[config.mk]
export PLATFORM = asap7
export DESIGN_NAME = vram_fill_arbiter
export DESIGN_NICKNAME = d
export VERILOG_FILES = /design/src/rtl/vram_fill_arbiter.sv
export SDC_FILE = /design/constraint.sdc
export NUM_CORES = 1
export LEC_CHECK = 0
export BUFFER_PORTS_ARGS = -buffer_cell BUFx2_ASAP7_75t_R
export CAP_MARGIN = 20
export CORE_MARGIN = 0.5
export CORE_UTILIZATION = 56
export CORNER = BC
export CTS_BUF_LIST = BUFx8_ASAP7_75t_R
export DETAILED_ROUTE_END_ITERATION = 12
export PLACE_DENSITY = 0.92
export SLEW_MARGIN = 20
export SYNTH_ARGS = -nofsm -noshare
export SYNTH_HDL_FRONTEND = slang
export SYNTH_SLANG_ARGS = --single-unit
[constraint.sdc]
# times in ps, capacitances in fF
create_clock -name clk -period 540 [get_ports clk]
set_input_delay 108 -clock clk [delete_from_list [all_inputs] [get_ports clk]]
set_output_delay 108 -clock clk [all_outputs]
set_load 2 [all_outputs]
[src/rtl/vram_fill_arbiter.sv]
// Write-port arbiter for the VGA frame RAM: the CPU window always owns port A,
// and a linear fill engine writes one colour into the cycles the CPU leaves free.
// Ports: clk/rst (sync, active high); cpu_* bus path (cpu_dout mirrors vram_dout);
//   fill_* engine control/status; vram_* port-A drive (vram_dout is 1-cycle synchronous read data).
module vram_fill_arbiter #(
  parameter int ADDR_W = 19,
  parameter int DATA_W = 12,
  parameter int DEPTH  = 307200
) (
  input  logic              clk,
  input  logic              rst,
  input  logic              cpu_req,
  input  logic              cpu_we,
  input  logic [ADDR_W-1:0] cpu_addr,
  input  logic [DATA_W-1:0] cpu_din,
  output logic [DATA_W-1:0] cpu_dout,
  input  logic              fill_start,
  input  logic              fill_abort,
  input  logic [ADDR_W-1:0] fill_base,
  input  logic [ADDR_W:0]   fill_len,
  input  logic [DATA_W-1:0] fill_color,
  output logic              fill_busy,
  output logic              fill_done,
  output logic [ADDR_W:0]   fill_count,
  output logic              vram_we,
  output logic [ADDR_W-1:0] vram_addr,
  output logic [DATA_W-1:0] vram_din,
  input  logic [DATA_W-1:0] vram_dout
);

  typedef enum logic [1:0] {IDLE, FILL, DONE} state_t;

  localparam logic [ADDR_W:0] DEPTH_W = (ADDR_W + 1)'(DEPTH);

  state_t            state, state_nx;
  logic [ADDR_W-1:0] cur_addr;
  logic [ADDR_W:0]   rem;
  logic [DATA_W-1:0] fill_c;

  logic [ADDR_W:0]   base_ext;
  logic [ADDR_W:0]   avail;
  logic [ADDR_W:0]   eff_len;
  logic              load;
  logic              grant;

  // Clamp the request so the fill never runs past the last pixel; a base at or
  // beyond the end of the frame yields an empty fill.
  always_comb begin
    base_ext = {1'b0, fill_base};
    avail    = (base_ext < DEPTH_W) ? (DEPTH_W - base_ext) : '0;
    eff_len  = (fill_len < avail) ? fill_len : avail;
  end

  assign load  = (state == IDLE) && fill_start;
  // The fill only gets the port when the CPU is idle; reset also suppresses it
  // so the port follows the CPU alone while rst is held.
  assign grant = (state == FILL) && !cpu_req && !rst;

  always_ff @(posedge clk) begin
    if (rst) begin
      state      <= IDLE;
      cur_addr   <= '0;
      rem        <= '0;
      fill_c     <= '0;
      fill_count <= '0;
    end else begin
      state <= state_nx;
      if (load) begin
        cur_addr   <= fill_base;
        fill_c     <= fill_color;
        rem        <= eff_len;
        fill_count <= '0;
      end else if (grant) begin
        // A granted write always completes, even alongside an abort.
        cur_addr   <= cur_addr + ADDR_W'(1);
        rem        <= rem - (ADDR_W + 1)'(1);
        fill_count <= fill_count + (ADDR_W + 1)'(1);
      end
    end
  end

  always_comb begin
    state_nx = state;
    case (state)
      IDLE: begin
        if (fill_start) begin
          state_nx = (eff_len != '0) ? FILL : DONE;
        end
      end
      FILL: begin
        if (fill_abort) begin
          state_nx = IDLE;
        end else if (grant && (rem == (ADDR_W + 1)'(1))) begin
          state_nx = DONE;
        end
      end
      DONE:    state_nx = IDLE;
      default: state_nx = IDLE;
    endcase
  end

  // Port-A mux: CPU has absolute priority, fill uses granted cycles only.
  always_comb begin
    vram_we   = 1'b0;
    vram_addr = '0;
    vram_din  = '0;
    if (cpu_req) begin
      vram_we   = cpu_we;
      vram_addr = cpu_addr;
      vram_din  = cpu_din;
    end else if (grant) begin
      vram_we   = 1'b1;
      vram_addr = cur_addr;
      vram_din  = fill_c;
    end
  end

  assign fill_busy = (state != IDLE);
  // An abort landing on the DONE cycle cancels the completion pulse.
  assign fill_done = (state == DONE) && !fill_abort && !rst;
  assign cpu_dout  = vram_dout;

endmodule

[asap7_excerpts/config.mk]
# Some lines of asap7/config.mk
# A value set with ?= is a default, which the design's own settings replace.
export DONT_USE_CELLS          = *x1p*_ASAP7* *xp*_ASAP7*
export DONT_USE_CELLS          += SDF* ICG*
export MIN_ROUTING_LAYER       ?= M2
export MIN_CLK_ROUTING_LAYER   ?= M4
export MAX_ROUTING_LAYER       ?= M7
[asap7_excerpts/tech.lef]
# Some lines of asap7/lef/asap7_tech_1x_201209.lef
LAYER M2
  TYPE ROUTING ;
  DIRECTION HORIZONTAL ;
  WIDTH 0.018 ;
  PITCH 0.045 0.036 ;
END M2
LAYER M3
  TYPE ROUTING ;
  DIRECTION VERTICAL ;
  PITCH 0.036 ;
  WIDTH 0.018 ;
END M3
LAYER M4
  TYPE ROUTING ;
  DIRECTION HORIZONTAL ;
  PITCH 0.048 ;
  WIDTH 0.024 ;
END M4
LAYER M5
  TYPE ROUTING ;
  DIRECTION VERTICAL ;
  PITCH 0.048 ;
  WIDTH 0.024 ;
END M5
LAYER M6
  TYPE ROUTING ;
  DIRECTION HORIZONTAL ;
  PITCH 0.064 ;
  WIDTH 0.032 ;
END M6
LAYER M7
  TYPE ROUTING ;
  DIRECTION VERTICAL ;
  PITCH 0.064 ;
  WIDTH 0.032 ;
  TYPE ROUTING ;
  DIRECTION VERTICAL ;
END M7
# Some lines of asap7/lef/asap7sc7p5t_28_R_1x_220121a.lef
SITE asap7sc7p5t
  CLASS CORE ;
  SIZE 0.054 BY 0.270 ;
END asap7sc7p5t
[asap7_excerpts/setRC.tcl]
# Some lines of asap7/setRC.tcl
# Resistance in kohm and capacitance in fF, per um of wire. Final timing uses extracted values instead.
set_layer_rc -layer M2 -resistance 4.62311E-02 -capacitance 1.84542E-01
set_layer_rc -layer M3 -resistance 3.63251E-02 -capacitance 1.53955E-01
set_layer_rc -layer M4 -resistance 2.03083E-02 -capacitance 1.89434E-01
set_layer_rc -layer M5 -resistance 1.93005E-02 -capacitance 1.71593E-01
set_layer_rc -layer M6 -resistance 1.18619E-02 -capacitance 1.76146E-01
set_layer_rc -layer M7 -resistance 1.25311E-02 -capacitance 1.47030E-01
set_wire_rc -signal -resistance 3.23151E-02 -capacitance 1.73323E-01
set_wire_rc -clock -resistance 5.13971E-02 -capacitance 1.44549E-01
[asap7_excerpts/cells.lib]
/* Parts of the Liberty data used for synthesis and timing (excerpt, values as in the source). It
   holds, for a selection of cell families, the type with the most instances after synthesis of run
   1. Some cells of the worst setup path after synthesis of run 1 are included. Some of that path's
   arcs have their delay table, with only the index points near the path's slews and loads. All
   files have the units and conditions of the first. Other cells, attributes and tables are omitted.
   */
/* asap7/lib/NLDM/asap7sc7p5t_AO_RVT_FF_nldm_211120.lib.gz */
library (asap7sc7p5t_AO_RVT_FF_nldm_211120) {
  delay_model : table_lookup;
  capacitive_load_unit (1,ff);
  leakage_power_unit : "1pW";
  time_unit : "1ps";
  voltage_unit : "1V";
  nom_temperature : 0;
  nom_voltage : 0.77;
  operating_conditions (PVT_0P77V_0C) {
    process : 1;
    temperature : 0;
    voltage : 0.77;
  }
  cell (AO21x1_ASAP7_75t_R) {
    area : 0.08748;
    leakage_power () {
      value : 82.0151;
    }
    pin (Y) {
      direction : output;
      function : "(A1 * A2) + (B)";
    }
    pin (A1) {
      direction : input;
      capacitance : 0.620008;
    }
    pin (A2) {
      direction : input;
      capacitance : 0.634173;
    }
    pin (B) {
      direction : input;
      capacitance : 0.634463;
    }
  }
}
/* asap7/lib/NLDM/asap7sc7p5t_INVBUF_RVT_FF_nldm_220122.lib.gz */
library (asap7sc7p5t_INVBUF_RVT_FF_nldm_211120) {
  lu_table_template (delay_template_7x7_x1) {
    variable_1 : input_net_transition;
    variable_2 : total_output_net_capacitance;
  }
  cell (BUFx6f_ASAP7_75t_R) {
    area : 0.1458;
    pin (Y) {
      direction : output;
      function : "A";
      timing () {
        related_pin : "A";
        timing_sense : positive_unate;
        timing_type : combinational;
        cell_fall (delay_template_7x7_x1) {
          index_1 ("5, 10");
          index_2 ("5.76, 11.52");
          values ( \
            "13.293, 16.0337", \
            "14.9841, 17.745" \
          );
        }
      }
    }
    pin (A) {
      direction : input;
      capacitance : 1.33316;
    }
  }
  cell (INVx1_ASAP7_75t_R) {
    area : 0.04374;
    leakage_power () {
      value : 32.6162;
    }
    pin (Y) {
      direction : output;
      function : "!A";
    }
    pin (A) {
      direction : input;
      capacitance : 0.683716;
    }
  }
}
/* asap7/lib/NLDM/asap7sc7p5t_SIMPLE_RVT_FF_nldm_211120.lib.gz */
library (asap7sc7p5t_SIMPLE_RVT_FF_nldm_250407) {
  lu_table_template (delay_template_7x7) {
    variable_1 : input_net_transition;
    variable_2 : total_output_net_capacitance;
  }
  cell (AND3x2_ASAP7_75t_R) {
    area : 0.10206;
    pin (Y) {
      direction : output;
      function : "(A * B * C)";
      timing () {
        related_pin : "B";
        timing_sense : positive_unate;
        timing_type : combinational;
        cell_rise (delay_template_7x7) {
          index_1 ("10, 20, 40");
          index_2 ("1.44, 2.88, 5.76");
          values ( \
            "21.4611, 24.3906, 29.2467", \
            "23.4622, 26.3911, 31.2366", \
            "26.777, 29.763, 34.7034" \
          );
        }
      }
    }
    pin (A) {
      direction : input;
      capacitance : 0.654126;
    }
    pin (B) {
      direction : input;
      capacitance : 0.612335;
    }
    pin (C) {
      direction : input;
      capacitance : 0.645518;
    }
  }
  cell (NAND2x1_ASAP7_75t_R) {
    area : 0.08748;
    pin (Y) {
      direction : output;
      function : "(!A) + (!B)";
      timing () {
        related_pin : "B";
        timing_sense : negative_unate;
        timing_type : combinational;
        cell_rise (delay_template_7x7) {
          index_1 ("10, 20");
          index_2 ("0.72, 1.44");
          values ( \
            "7.80387, 9.91639", \
            "10.0462, 12.84" \
          );
        }
      }
    }
    pin (A) {
      direction : input;
      capacitance : 1.07898;
    }
    pin (B) {
      direction : input;
      capacitance : 1.08055;
    }
  }
  cell (OR2x2_ASAP7_75t_R) {
    area : 0.08748;
    pin (Y) {
      direction : output;
      function : "(A) + (B)";
      timing () {
        related_pin : "B";
        timing_sense : positive_unate;
        timing_type : combinational;
        cell_fall (delay_template_7x7) {
          index_1 ("5, 10, 20");
          index_2 ("1.44, 2.88");
          values ( \
            "16.225, 18.6723", \
            "17.7157, 20.1673", \
            "20.7449, 23.1828" \
          );
        }
      }
    }
    pin (A) {
      direction : input;
      capacitance : 0.574119;
    }
    pin (B) {
      direction : input;
      capacitance : 0.572042;
    }
  }
  cell (OR5x1_ASAP7_75t_R) {
    area : 0.11664;
    pin (Y) {
      direction : output;
      function : "(A) + (B) + (C) + (D) + (E)";
      timing () {
        related_pin : "D";
        timing_sense : positive_unate;
        timing_type : combinational;
        cell_fall (delay_template_7x7) {
          index_1 ("5, 10");
          index_2 ("1.44, 2.88, 5.76, 11.52");
          values ( \
            "34.1902, 39.3472, 47.8413, 62.5728", \
            "35.1254, 40.2692, 48.7728, 63.4906" \
          );
        }
      }
    }
    pin (A) {
      direction : input;
      capacitance : 0.56734;
    }
    pin (B) {
      direction : input;
      capacitance : 0.522478;
    }
    pin (C) {
      direction : input;
      capacitance : 0.520474;
    }
    pin (D) {
      direction : input;
      capacitance : 0.52088;
    }
    pin (E) {
      direction : input;
      capacitance : 0.561649;
    }
  }
}
/* asap7/lib/NLDM/asap7sc7p5t_SEQ_RVT_FF_nldm_220123.lib */
library (asap7sc7p5t_SEQ_RVT_FF_nldm_220123) {
  cell (DFFHQNx1_ASAP7_75t_R) {
    area : 0.2916;
    leakage_power () {
      value : 150.698;
    }
    pin (QN) {
      direction : output;
      function : "IQN";
    }
    pin (CLK) {
      direction : input;
      capacitance : 0.52201;
    }
    pin (D) {
      direction : input;
      capacitance : 0.62135;
    }
    ff (IQN,IQNN) {
      clocked_on : "CLK";
      next_state : "!D";
    }
  }
}
**Use of the excerpt's cells after synthesis of run 1**

Instances and area:

| library cell | number | total area (µm²) |
|---|---|---|
| INVx1 | 93 | 4.068 |
| DFFHQNx1 | 73 | 21.287 |
| AO21x1 | 58 | 5.074 |
| NAND2x1 | 45 | 3.937 |
| OR2x2 | 31 | 2.712 |
| OR5x1 | 8 | 0.933 |
| BUFx6f | 3 | 0.437 |
| AND3x2 | 1 | 0.102 |
| other types (32) | 449 | 48.114 |
| total | 761 | 86.664 |

**Cell delays on the worst setup path before layout of run 1**

OpenSTA, ideal clock, no wires.

- Path kind: input to register
- Input arrival: 108.0 ps

Arc by arc:

| library cell | timing arc | edges | slew at the input (ps) | fanout | load (fF) | arc delay (ps) |
|---|---|---|---|---|---|---|
| BUFx6f | A -> Y | fall -> fall | 0.0 | 9 | 7.77 | 12.5 |
| OR2x2 | B -> Y | fall -> fall | 10.0 | 2 | 1.17 | 17.2 |
| OR5x1 | D -> Y | fall -> fall | 7.3 | 4 | 2.90 | 39.8 |
| OR3x1 | C -> Y | fall -> fall | 22.9 | 4 | 3.25 | 30.5 |
| OR4x1 | D -> Y | fall -> fall | 20.9 | 4 | 3.24 | 36.5 |
| OR3x1 | C -> Y | fall -> fall | 22.5 | 5 | 3.46 | 31.0 |
| OR3x1 | C -> Y | fall -> fall | 21.8 | 4 | 2.90 | 29.5 |
| OR3x1 | C -> Y | fall -> fall | 19.3 | 3 | 1.82 | 25.9 |
| OR3x1 | C -> Y | fall -> fall | 14.2 | 3 | 2.33 | 26.5 |
| OR3x1 | C -> Y | fall -> fall | 16.7 | 2 | 1.68 | 25.0 |
| NAND2x1 | B -> Y | fall -> rise | 13.5 | 1 | 0.61 | 8.2 |
| AND3x2 | B -> Y | rise -> rise | 12.6 | 1 | 0.62 | 20.3 |

- Arrival: 411.1 ps
- Data required time: 524.8 ps
- Setup slack: 113.7 ps

==> results_dict.tcl, run 1 <==
set metrics [dict create \
    outcome "completed" \
    synth_nets 861 \
    drv_cap 0 \
    worst_slew_pin_slew_ps 114 \
    rsz0062_at_grt "false" \
    max_stage_delay_ps 40 \
    tns_ps 0 \
    crit_required_ps 569 \
    netlist_area_um2 86.7 \
    vias 7524 \
    yosysTopAreaCell "DFFHQNx1" \
    final_cell_mix "141 x BUFx2, 93 x INVx1, 73 x DFFHQNx1, 58 x AO21x1, 52 x OR3x1" \
    final_nets 961 \
    drive_gt1_frac 0.401 \
    antenna_cells 0 \
    seq_area_frac_synth 0.246 \
    setup.worst_path.start_class "primary input" \
    gp_congestion 0.568 \
    finalSetupViolations 0 \
    maxSlewViolCount 0 \
    wl_per_cell_um 1.98 \
    finalPower_uw 577 \
    cp_max_fo 21 \
    die_height_um 13.4 \
    layout_commonest_cell "BUFx2" \
    io_pins 166 \
    endpoint_kind "register" \
    critPathKind "in -> reg" \
    power_leakage_uw 0.0615 \
    first_pass_iters 4 \
    yosys.cell_types.count 40 \
    regToRegStartpoint "fill_count[0]" \
    cts_root_buf "BUFx8" \
    hold_class "reg -> reg" \
    yosysTopAreaCellShare 0.246 \
    ant_nets 0 \
    synth-seq-cells 73 \
    cts_buffers 9 \
    finalCritPeriodShare 0.793 \
    syn_avg_cell_area_um2 0.114 \
    max-clock-path-buffers 2 \
    pre_cts_ws_ps 73.1 \
    async_reset_ff_frac 0 \
    die_w_um 13.4 \
    postLayoutCoreUtil 0.654 \
    cts_setup_buffers 0 \
    clock_latency_ps 41 \
    dp_hpwl_um 1420 \
    cp_slowest_cell "OR4x1" \
    grt_max_degree 52 \
    postCtsHoldBufs 0 \
    cts_sinks 73 \
    die-area_um2 181 \
    worst_slack_ps 112 \
    ir_drop_uv 1890 \
    port_buffers 141 \
    power-per-cell-area_nw_per_um2 5870 \
    htreeDepth 3 \
    wl_um 1890 \
    crit_arrival_ps 457 \
    yosys-top-cells-area "DFFHQNx1 25%, AO21x1 5.9%, OR3x1 5.2%, OA21x2 4.9%, AO22x1 4.8%" \
    reg2reg_depth 11 \
    whs_ps 48.5 \
    cts_tree "built" \
    vias_per_cell 7.87 \
    ys.warnings.count 1 \
    hold_path.startpoint "fill_count[9]" \
    hold_viol_final 0 \
    relSlewSlack 0.643 \
    fp.coreArea_um2 150 \
    crit_path_cell_trace "BUFx2, OR4x1, OA31x2, OA21x2, OR4x1, OA22x2, AND4x1, OA211x2, NOR3x2, BUFx6f, OAI21x1, OA211x2, OAI22x1" \
    clkSlewWorstSetupHoldPaths_ps 13 \
    initial_core_util 0.577 \
    synthCells 761 \
    grt_util_all_layers 0.126 \
    rr_endpoint "fill_count[18]" \
    drt-initial-drc-count 173 \
    overflow 0 \
    cts_resized 0 \
    min_path_cells 2 \
    synth_ff_type "DFFHQNx1" \
    area.growth.synth_to_final_pct 13.3 \
    r2r_slack_ps 178 \
    max_freq_mhz 2340 \
    num_rows 45 \
    finalClockSkew_ps 2.42 \
    whs_endpoint "fill_count[9]" \
    first_global_vias 6637 \
    drc 0 \
    grt_pass1_wl_um 2980 \
    min_period_ps 428 \
]
report_power, final:
| group | leakage [uW] | internal, uW | switching, uW | total [uW] |
|---|---|---|---|---|
| sequential | 0.0119 | 220 | 10.5 | 230 |
| combinational | 0.0477 | 86.7 | 86.1 | 173 |
| clock | 0.00188 | 84.5 | 89.3 | 174 |
| total | 0.0615 | 391 | 186 | 577 |
cells by family after synthesis:
group / Yosys count / share of synthesized area
adder cells (fa/ha/maj): 3 / 0.00454
buffers and inverters: 156 / 0.104
flip-flops: 73 / 0.246
AND/OR/NAND/NOR: 281 / 0.303
AO/OA/AOI/OAI: 225 / 0.299
XOR/XNOR: 23 / 0.0427
flip-flops by register name, indices dropped and copies added (netlist names):
name	count
fill_count	20
rem	20
cur_addr	19
fill_c	12
state	2
metrics by stage:
| stage | cell area (um^2) | instances |
|---|---|---|
| 6_report | 98.2 | 956 |
| 5_1_grt | 98.2 | 956 |
| 4_1_cts | 98.2 | 956 |
| 3_5_place_dp | 95.8 | 940 |
| 3_3_place_gp | 95.5 | 939 |
| 2_1_floorplan | 86.7 | 761 |
synthesized netlist by cell type (29+ instances only):
| cell type | n |
|---|---|
| AND2x2 | 35 |
| AND3x1 | 34 |
| AO21x1 | 58 |
| AO22x1 | 32 |
| BUFx2 | 53 |
| DFFHQNx1 | 73 |
| INVx1 | 93 |
| NAND2x1 | 45 |
| OA211x2 | 29 |
| OA21x2 | 42 |
| OR2x2 | 31 |
| OR3x1 | 52 |
metal layers:
metal,part of all wire,vias up,wire length (um),track usage
M2,0.33,3916,628,0.277
M7,0,-,0,0
M3,0.51,592,957,0.267
M6,0,0,0,0.000745
M5,0.040,6,75,0.0306
M4,0.12,120,231,0.0358
M1,-,2890,-,-
cell type report:
cell class,count,area [um^2]
inverter,93,4.07
fill,781,52.0
sequential,73,21.3
multi-input combinational,532,56.3
timing repair buffer,152,11.4
clock inverter,7,0.875
tap,90,2.62
clock buffer,9,1.57
worst max-delay path, delay by kind of cell:
family          cells  cell delay (ps)
compound gates      7              167
buf+inv             2               54
simple gates        4              121
how the worst max path moves through the flow:
stage	startpoint	to	slack [ps]	depth (start not counted)
4_1_cts	fill_base[8]	state[0]	118	13
3_5_place_dp	fill_base[8]	rem[14]	73	13
2_1_floorplan	rst	fill_count[18]	114	12
3_3_place_gp	fill_base[14]	rem[14]	72	13
5_1_grt	fill_base[8]	state[0]	108	13
6_report	fill_base[8]	state[0]	112	13
Note: power is estimated with default switching activity, not from simulation.
==> run 2, diff against run 1 <==
Clock period 540 ps to 406 ps, I/O delays scaled along.
==> results_dict.tcl, run 2 (synthesized netlist as in run 1, its figures left out) <==
set metrics [dict create \
    largestRegisters "fill_count x20, rem x20, cur_addr x19" \
    antenna_cells 0 \
    grt_max_degree 61 \
    tns_ps 0 \
    grt_use_m3 0.269 \
    hold_class "reg -> reg" \
    min_period_ps 364 \
    fp.coreArea_um2 150 \
    drive_gt1_frac 0.419 \
    vias 7503 \
    die_height_um 13.4 \
    rsz0062_at_grt "false" \
    wl_per_cell_um 1.88 \
    critPathKind "in -> reg" \
    ant_nets 0 \
    cts_setup_buffers 0 \
    m4WireLength_um 226 \
    port_buffers 141 \
    finalClockSkew_ps 3.44 \
    clkSlewWorstSetupHoldPaths_ps 12 \
    r2r_slack_ps 53 \
    worstSetupStartpoint "fill_base[0]" \
    cts_sinks 73 \
    cts_tree "built" \
    final_cell_mix "141 x BUFx2, 94 x INVx1, 73 x DFFHQNx1, 58 x AO21x1, 52 x OR3x1" \
    gp_congestion 0.556 \
    die_w_um 13.4 \
    io_pins 166 \
    grt.busiest_layer "M2" \
    max-clock-path-buffers 2 \
    timing.critical_path.to "rem[0]" \
    regToRegStartpoint "cur_addr[0]" \
    endpoint_kind "register" \
    layout_commonest_cell "BUFx2" \
    gr-usage-m4 0.0336 \
    dpl.cell_count 969 \
    htreeDepth 3 \
    finalSetupViolations 0 \
    drc 0 \
    cts_resized 0 \
    num_rows 45 \
    hold_viol_final 0 \
    die-area_um2 181 \
    power_leakage_uw 0.0644 \
    drt-initial-drc-count 254 \
    initial_core_util 0.577 \
    grt_util_all_layers 0.126 \
    m3_length_um 948 \
    first_pass_iters 4 \
    wl_um 1850 \
    rr_endpoint "cur_addr[18]" \
    first_global_vias 6834 \
    fillers 759 \
    crit_arrival_ps 402 \
    area.growth.synth_to_final_pct 16.1 \
    grt_pass1_wl_um 3000 \
    max_freq_mhz 2750 \
    outcome "completed" \
    relSlewSlack 0.627 \
    wl_m2_um 612 \
    crit_required_ps 444 \
    overflow 0 \
    maxSlewViolCount 0 \
    dp_hpwl_um 1440 \
    cts_buffers 9 \
    clock_latency_ps 42 \
    postCtsHoldBufs 0 \
    final_nets 990 \
    finalCritPeriodShare 0.896 \
    whs_ps 49.0 \
    setup.worst_path.start_class "primary input" \
    use_m2 0.274 \
    drv_cap 0 \
    worst_slew_pin_slew_ps 119 \
    cp_max_fo 17 \
    ir_drop_uv 2520 \
    reg2reg_depth 11 \
    vias_per_cell 7.62 \
    cts_root_buf "BUFx8" \
    instances_no_fill 985 \
    power-per-cell-area_nw_per_um2 7700 \
]
run 2: how the worst min path moves through the flow:
stage	from	endpoint	slack (ps)	depth (start not counted)
4_1_cts	fill_count[18]	fill_count[18]	49	2
2_1_floorplan	fill_count[2]	fill_count[2]	46	2
6_report	fill_count[18]	fill_count[18]	49	2
3_3_place_gp	fill_count[4]	fill_count[4]	47	2
3_5_place_dp	fill_count[18]	fill_count[18]	48	2
5_1_grt	fill_count[4]	fill_count[4]	50	2
run 2: through the flow:
step                 util  total power, uW  worst slack, ps  instance area (um^2)
finish              0.670              774             42.1                   101
global route        0.670              793             37.0                   101
CTS                 0.670              774             45.6                   101
detailed placement  0.654              548            -1.15                  98.3
global placement    0.654              546            0.935                  98.3
floorplan               -              500             6.50                  86.7
run 2: final cells by class:
class | count | area, um^2 | area share
inverters | 93 | 4.07 | 0.0404
flip-flops and latches | 73 | 21.3 | 0.212
clock inverters | 6 | 0.525 | 0.00522
well taps | 90 | 2.62 | 0.0261
repair buffers | 181 | 14.0 | 0.139
clock buffers | 10 | 1.75 | 0.0174
multi-input cells | 532 | 56.3 | 0.560
run 2: metal layers:
layer | up-vias | part of all wire
M7 | - | 0
M6 | 0 | 0
M5 | 4 | 0.035
M4 | 112 | 0.12
M3 | 530 | 0.51
M2 | 3908 | 0.33
M1 | 2949 | -
run 2: report_power, final:
group          internal, uW  switching (uW)  leakage (uW)
combinational           121             115        0.0505
sequential              292            13.8        0.0119
clock                   120             112       0.00191
run 2: worst max-delay path: stages:
cell and delay (ps):
BUFx2 13, OR4x1 45, BUFx3 25, OA211x2 22, OA33x2 27, OA211x2 28
OA31x2 17, OR2x2 16, OA211x2 27, NOR3x2 13, BUFx6f 21, BUFx3 19
NOR2x1 10, AO21x1 17, OA21x2 17
==> run 3, diff against run 2 <==
Settings changed: BUFFER_PORTS_ARGS -buffer_cell BUFx2_ASAP7_75t_R to -buffer_cell BUFx4_ASAP7_75t_R.
==> results_dict.tcl, run 3 (synthesized netlist as in run 1, its figures left out) <==
set metrics [dict create \
    cts_sinks 73 \
    hold_viol_final 0 \
    wl_um 1960 \
    worst_slack_ps 33.6 \
    htreeDepth 3 \
    gr-usage-m4 0.0291 \
    m3_length_um 991 \
    first_global_vias 6894 \
    fillers 769 \
    max_freq_mhz 2690 \
    gp_congestion 0.551 \
    rsz0062_at_grt "false" \
    power_leakage_uw 0.0700 \
    relSlewSlack 0.639 \
    cts_resized 0 \
    die_height_um 13.4 \
    io_pins 166 \
    crit_required_ps 433 \
    ir_drop_uv 2310 \
    m4WireLength_um 216 \
    clkSlewWorstSetupHoldPaths_ps 12 \
    initial_core_util 0.577 \
    cts_buffers 9 \
    cpLargestDelayFamily "compound AO/OA/AOI/OAI gates" \
    finalCritPeriodShare 0.917 \
    min_period_ps 372 \
    finalClockSkew_ps 2.75 \
    postLayoutCoreUtil 0.702 \
    die-area_um2 181 \
    dpl.cell_count 977 \
    crit_buf_inv 3 \
    cp_slowest_cell "OR4x1" \
    critPathKind "in -> reg" \
    outcome "completed" \
    max_stage_delay_ps 39 \
    largestRegisters "fill_count x20, rem x20, cur_addr x19" \
    instances_no_fill 993 \
    ant_nets 0 \
    vias 7562 \
    hold_class "reg -> reg" \
    drive_gt1_frac 0.425 \
    layout_commonest_cell "BUFx4" \
    multi_input_area_um2 56.3 \
    cts_setup_buffers 0 \
    grt_util_all_layers 0.132 \
    first_pass_iters 3 \
    crit_arrival_ps 400 \
    crit_top_cell "OA211x2" \
    postCtsHoldBufs 0 \
    final_nets 998 \
    grt.busiest_layer "M2" \
    cts_tree "built" \
    drc 0 \
    drt-initial-drc-count 238 \
    area.growth.synth_to_final_pct 21.8 \
    antenna_cells 0 \
    drv_cap 0 \
    overflow 0 \
    port_buffers 141 \
    pre_cts_ws_ps -4.97 \
    cp_max_fo 14 \
    wl_per_cell_um 1.97 \
    whs_ps 49.2 \
    die_w_um 13.4 \
    power-per-cell-area_nw_per_um2 7530 \
    worst_slew_pin_slew_ps 116 \
    setup.worst_path.start_class "primary input" \
    endpoint_kind "register" \
    wl_m2_um 666 \
    place_area_um2 103 \
    grt_max_degree 60 \
    vias_per_cell 7.62 \
    finalSetupViolations 0 \
    num_rows 45 \
    max-clock-path-buffers 2 \
    cts_root_buf "BUFx8" \
    clock_latency_ps 41 \
    grt_pass1_wl_um 3110 \
    crit_path_cell_trace "BUFx4, OR4x1, BUFx3, OR2x2, OA21x2, OA211x2, OA33x2, OA211x2, OA211x2, NOR3x2, BUFx3, NAND2x1, OA211x2, AOI211x1" \
    dp_hpwl_um 1500 \
    seqCellArea_um2 21.3 \
    use_m2 0.293 \
    final_area_um2 106 \
    final_cell_mix "141 x BUFx4, 93 x INVx1, 73 x DFFHQNx1, 58 x AO21x1, 52 x OR3x1" \
    grt_use_m3 0.276 \
    maxSlewViolCount 0 \
    fp.coreArea_um2 150 \
]
[run 3: cell count changes in the layout (fill, tap and decap cells not counted), sizes merged]
cell and delta:
BUF +9, INV -1
[run 3: worst reg2reg max path: stages (launching register included)]
cell and delay, ps:
DFFHQNx1 48, OR3x1 33, OR4x1 36, OR3x1 27, OR2x2 23, OR3x1 32, OR4x1 37, OR3x1 28
OR2x2 23, OR3x1 23, XNOR2x2 21, AO21x1 13
[run 3: per-layer routing]
layer | up-vias | part of all wire
M7 | - | 0
M6 | 0 | 0
M3 | 522 | 0.51
M2 | 3954 | 0.34
M4 | 117 | 0.11
M5 | 4 | 0.042
M1 | 2965 | -
[run 3: area by class of cell]
class,count,share of cell area
inverter,93,0.0385
multi-input combinational,532,0.534
clock buffer,11,0.0182
tap,90,0.0249
timing repair buffer,189,0.179
clock inverter,5,0.00332
sequential,73,0.202
[run 3: metrics by stage]
stage / TNS [ps] / power [uW]
floorplan: 0 / 500
global placement: 0 / 565
detailed placement: -9.35 / 568
CTS: 0 / 794
global route: 0 / 814
finish: 0 / 795
[run 3: path summary, 6_finish.rpt]
path / slack [ps] / cells past startpoint / endpoint / from
setup / recovery: 34 / 14 / rem[13] / fill_base[0]
hold / removal: 49 / 2 / fill_count[9] / fill_count[9]
setup reg to reg: 55 / 11 / cur_addr[18] / cur_addr[0]
hold reg to reg: 49 / 2 / fill_count[9] / fill_count[9]
[run 3: power breakdown]
| part | leakage, uW | total (uW) | internal [uW] | switching, uW |
|---|---|---|---|---|
| sequential | 0.0119 | 306 | 292 | 14.0 |
| combinational | 0.0562 | 255 | 139 | 116 |
| clock | 0.00190 | 234 | 127 | 106 |
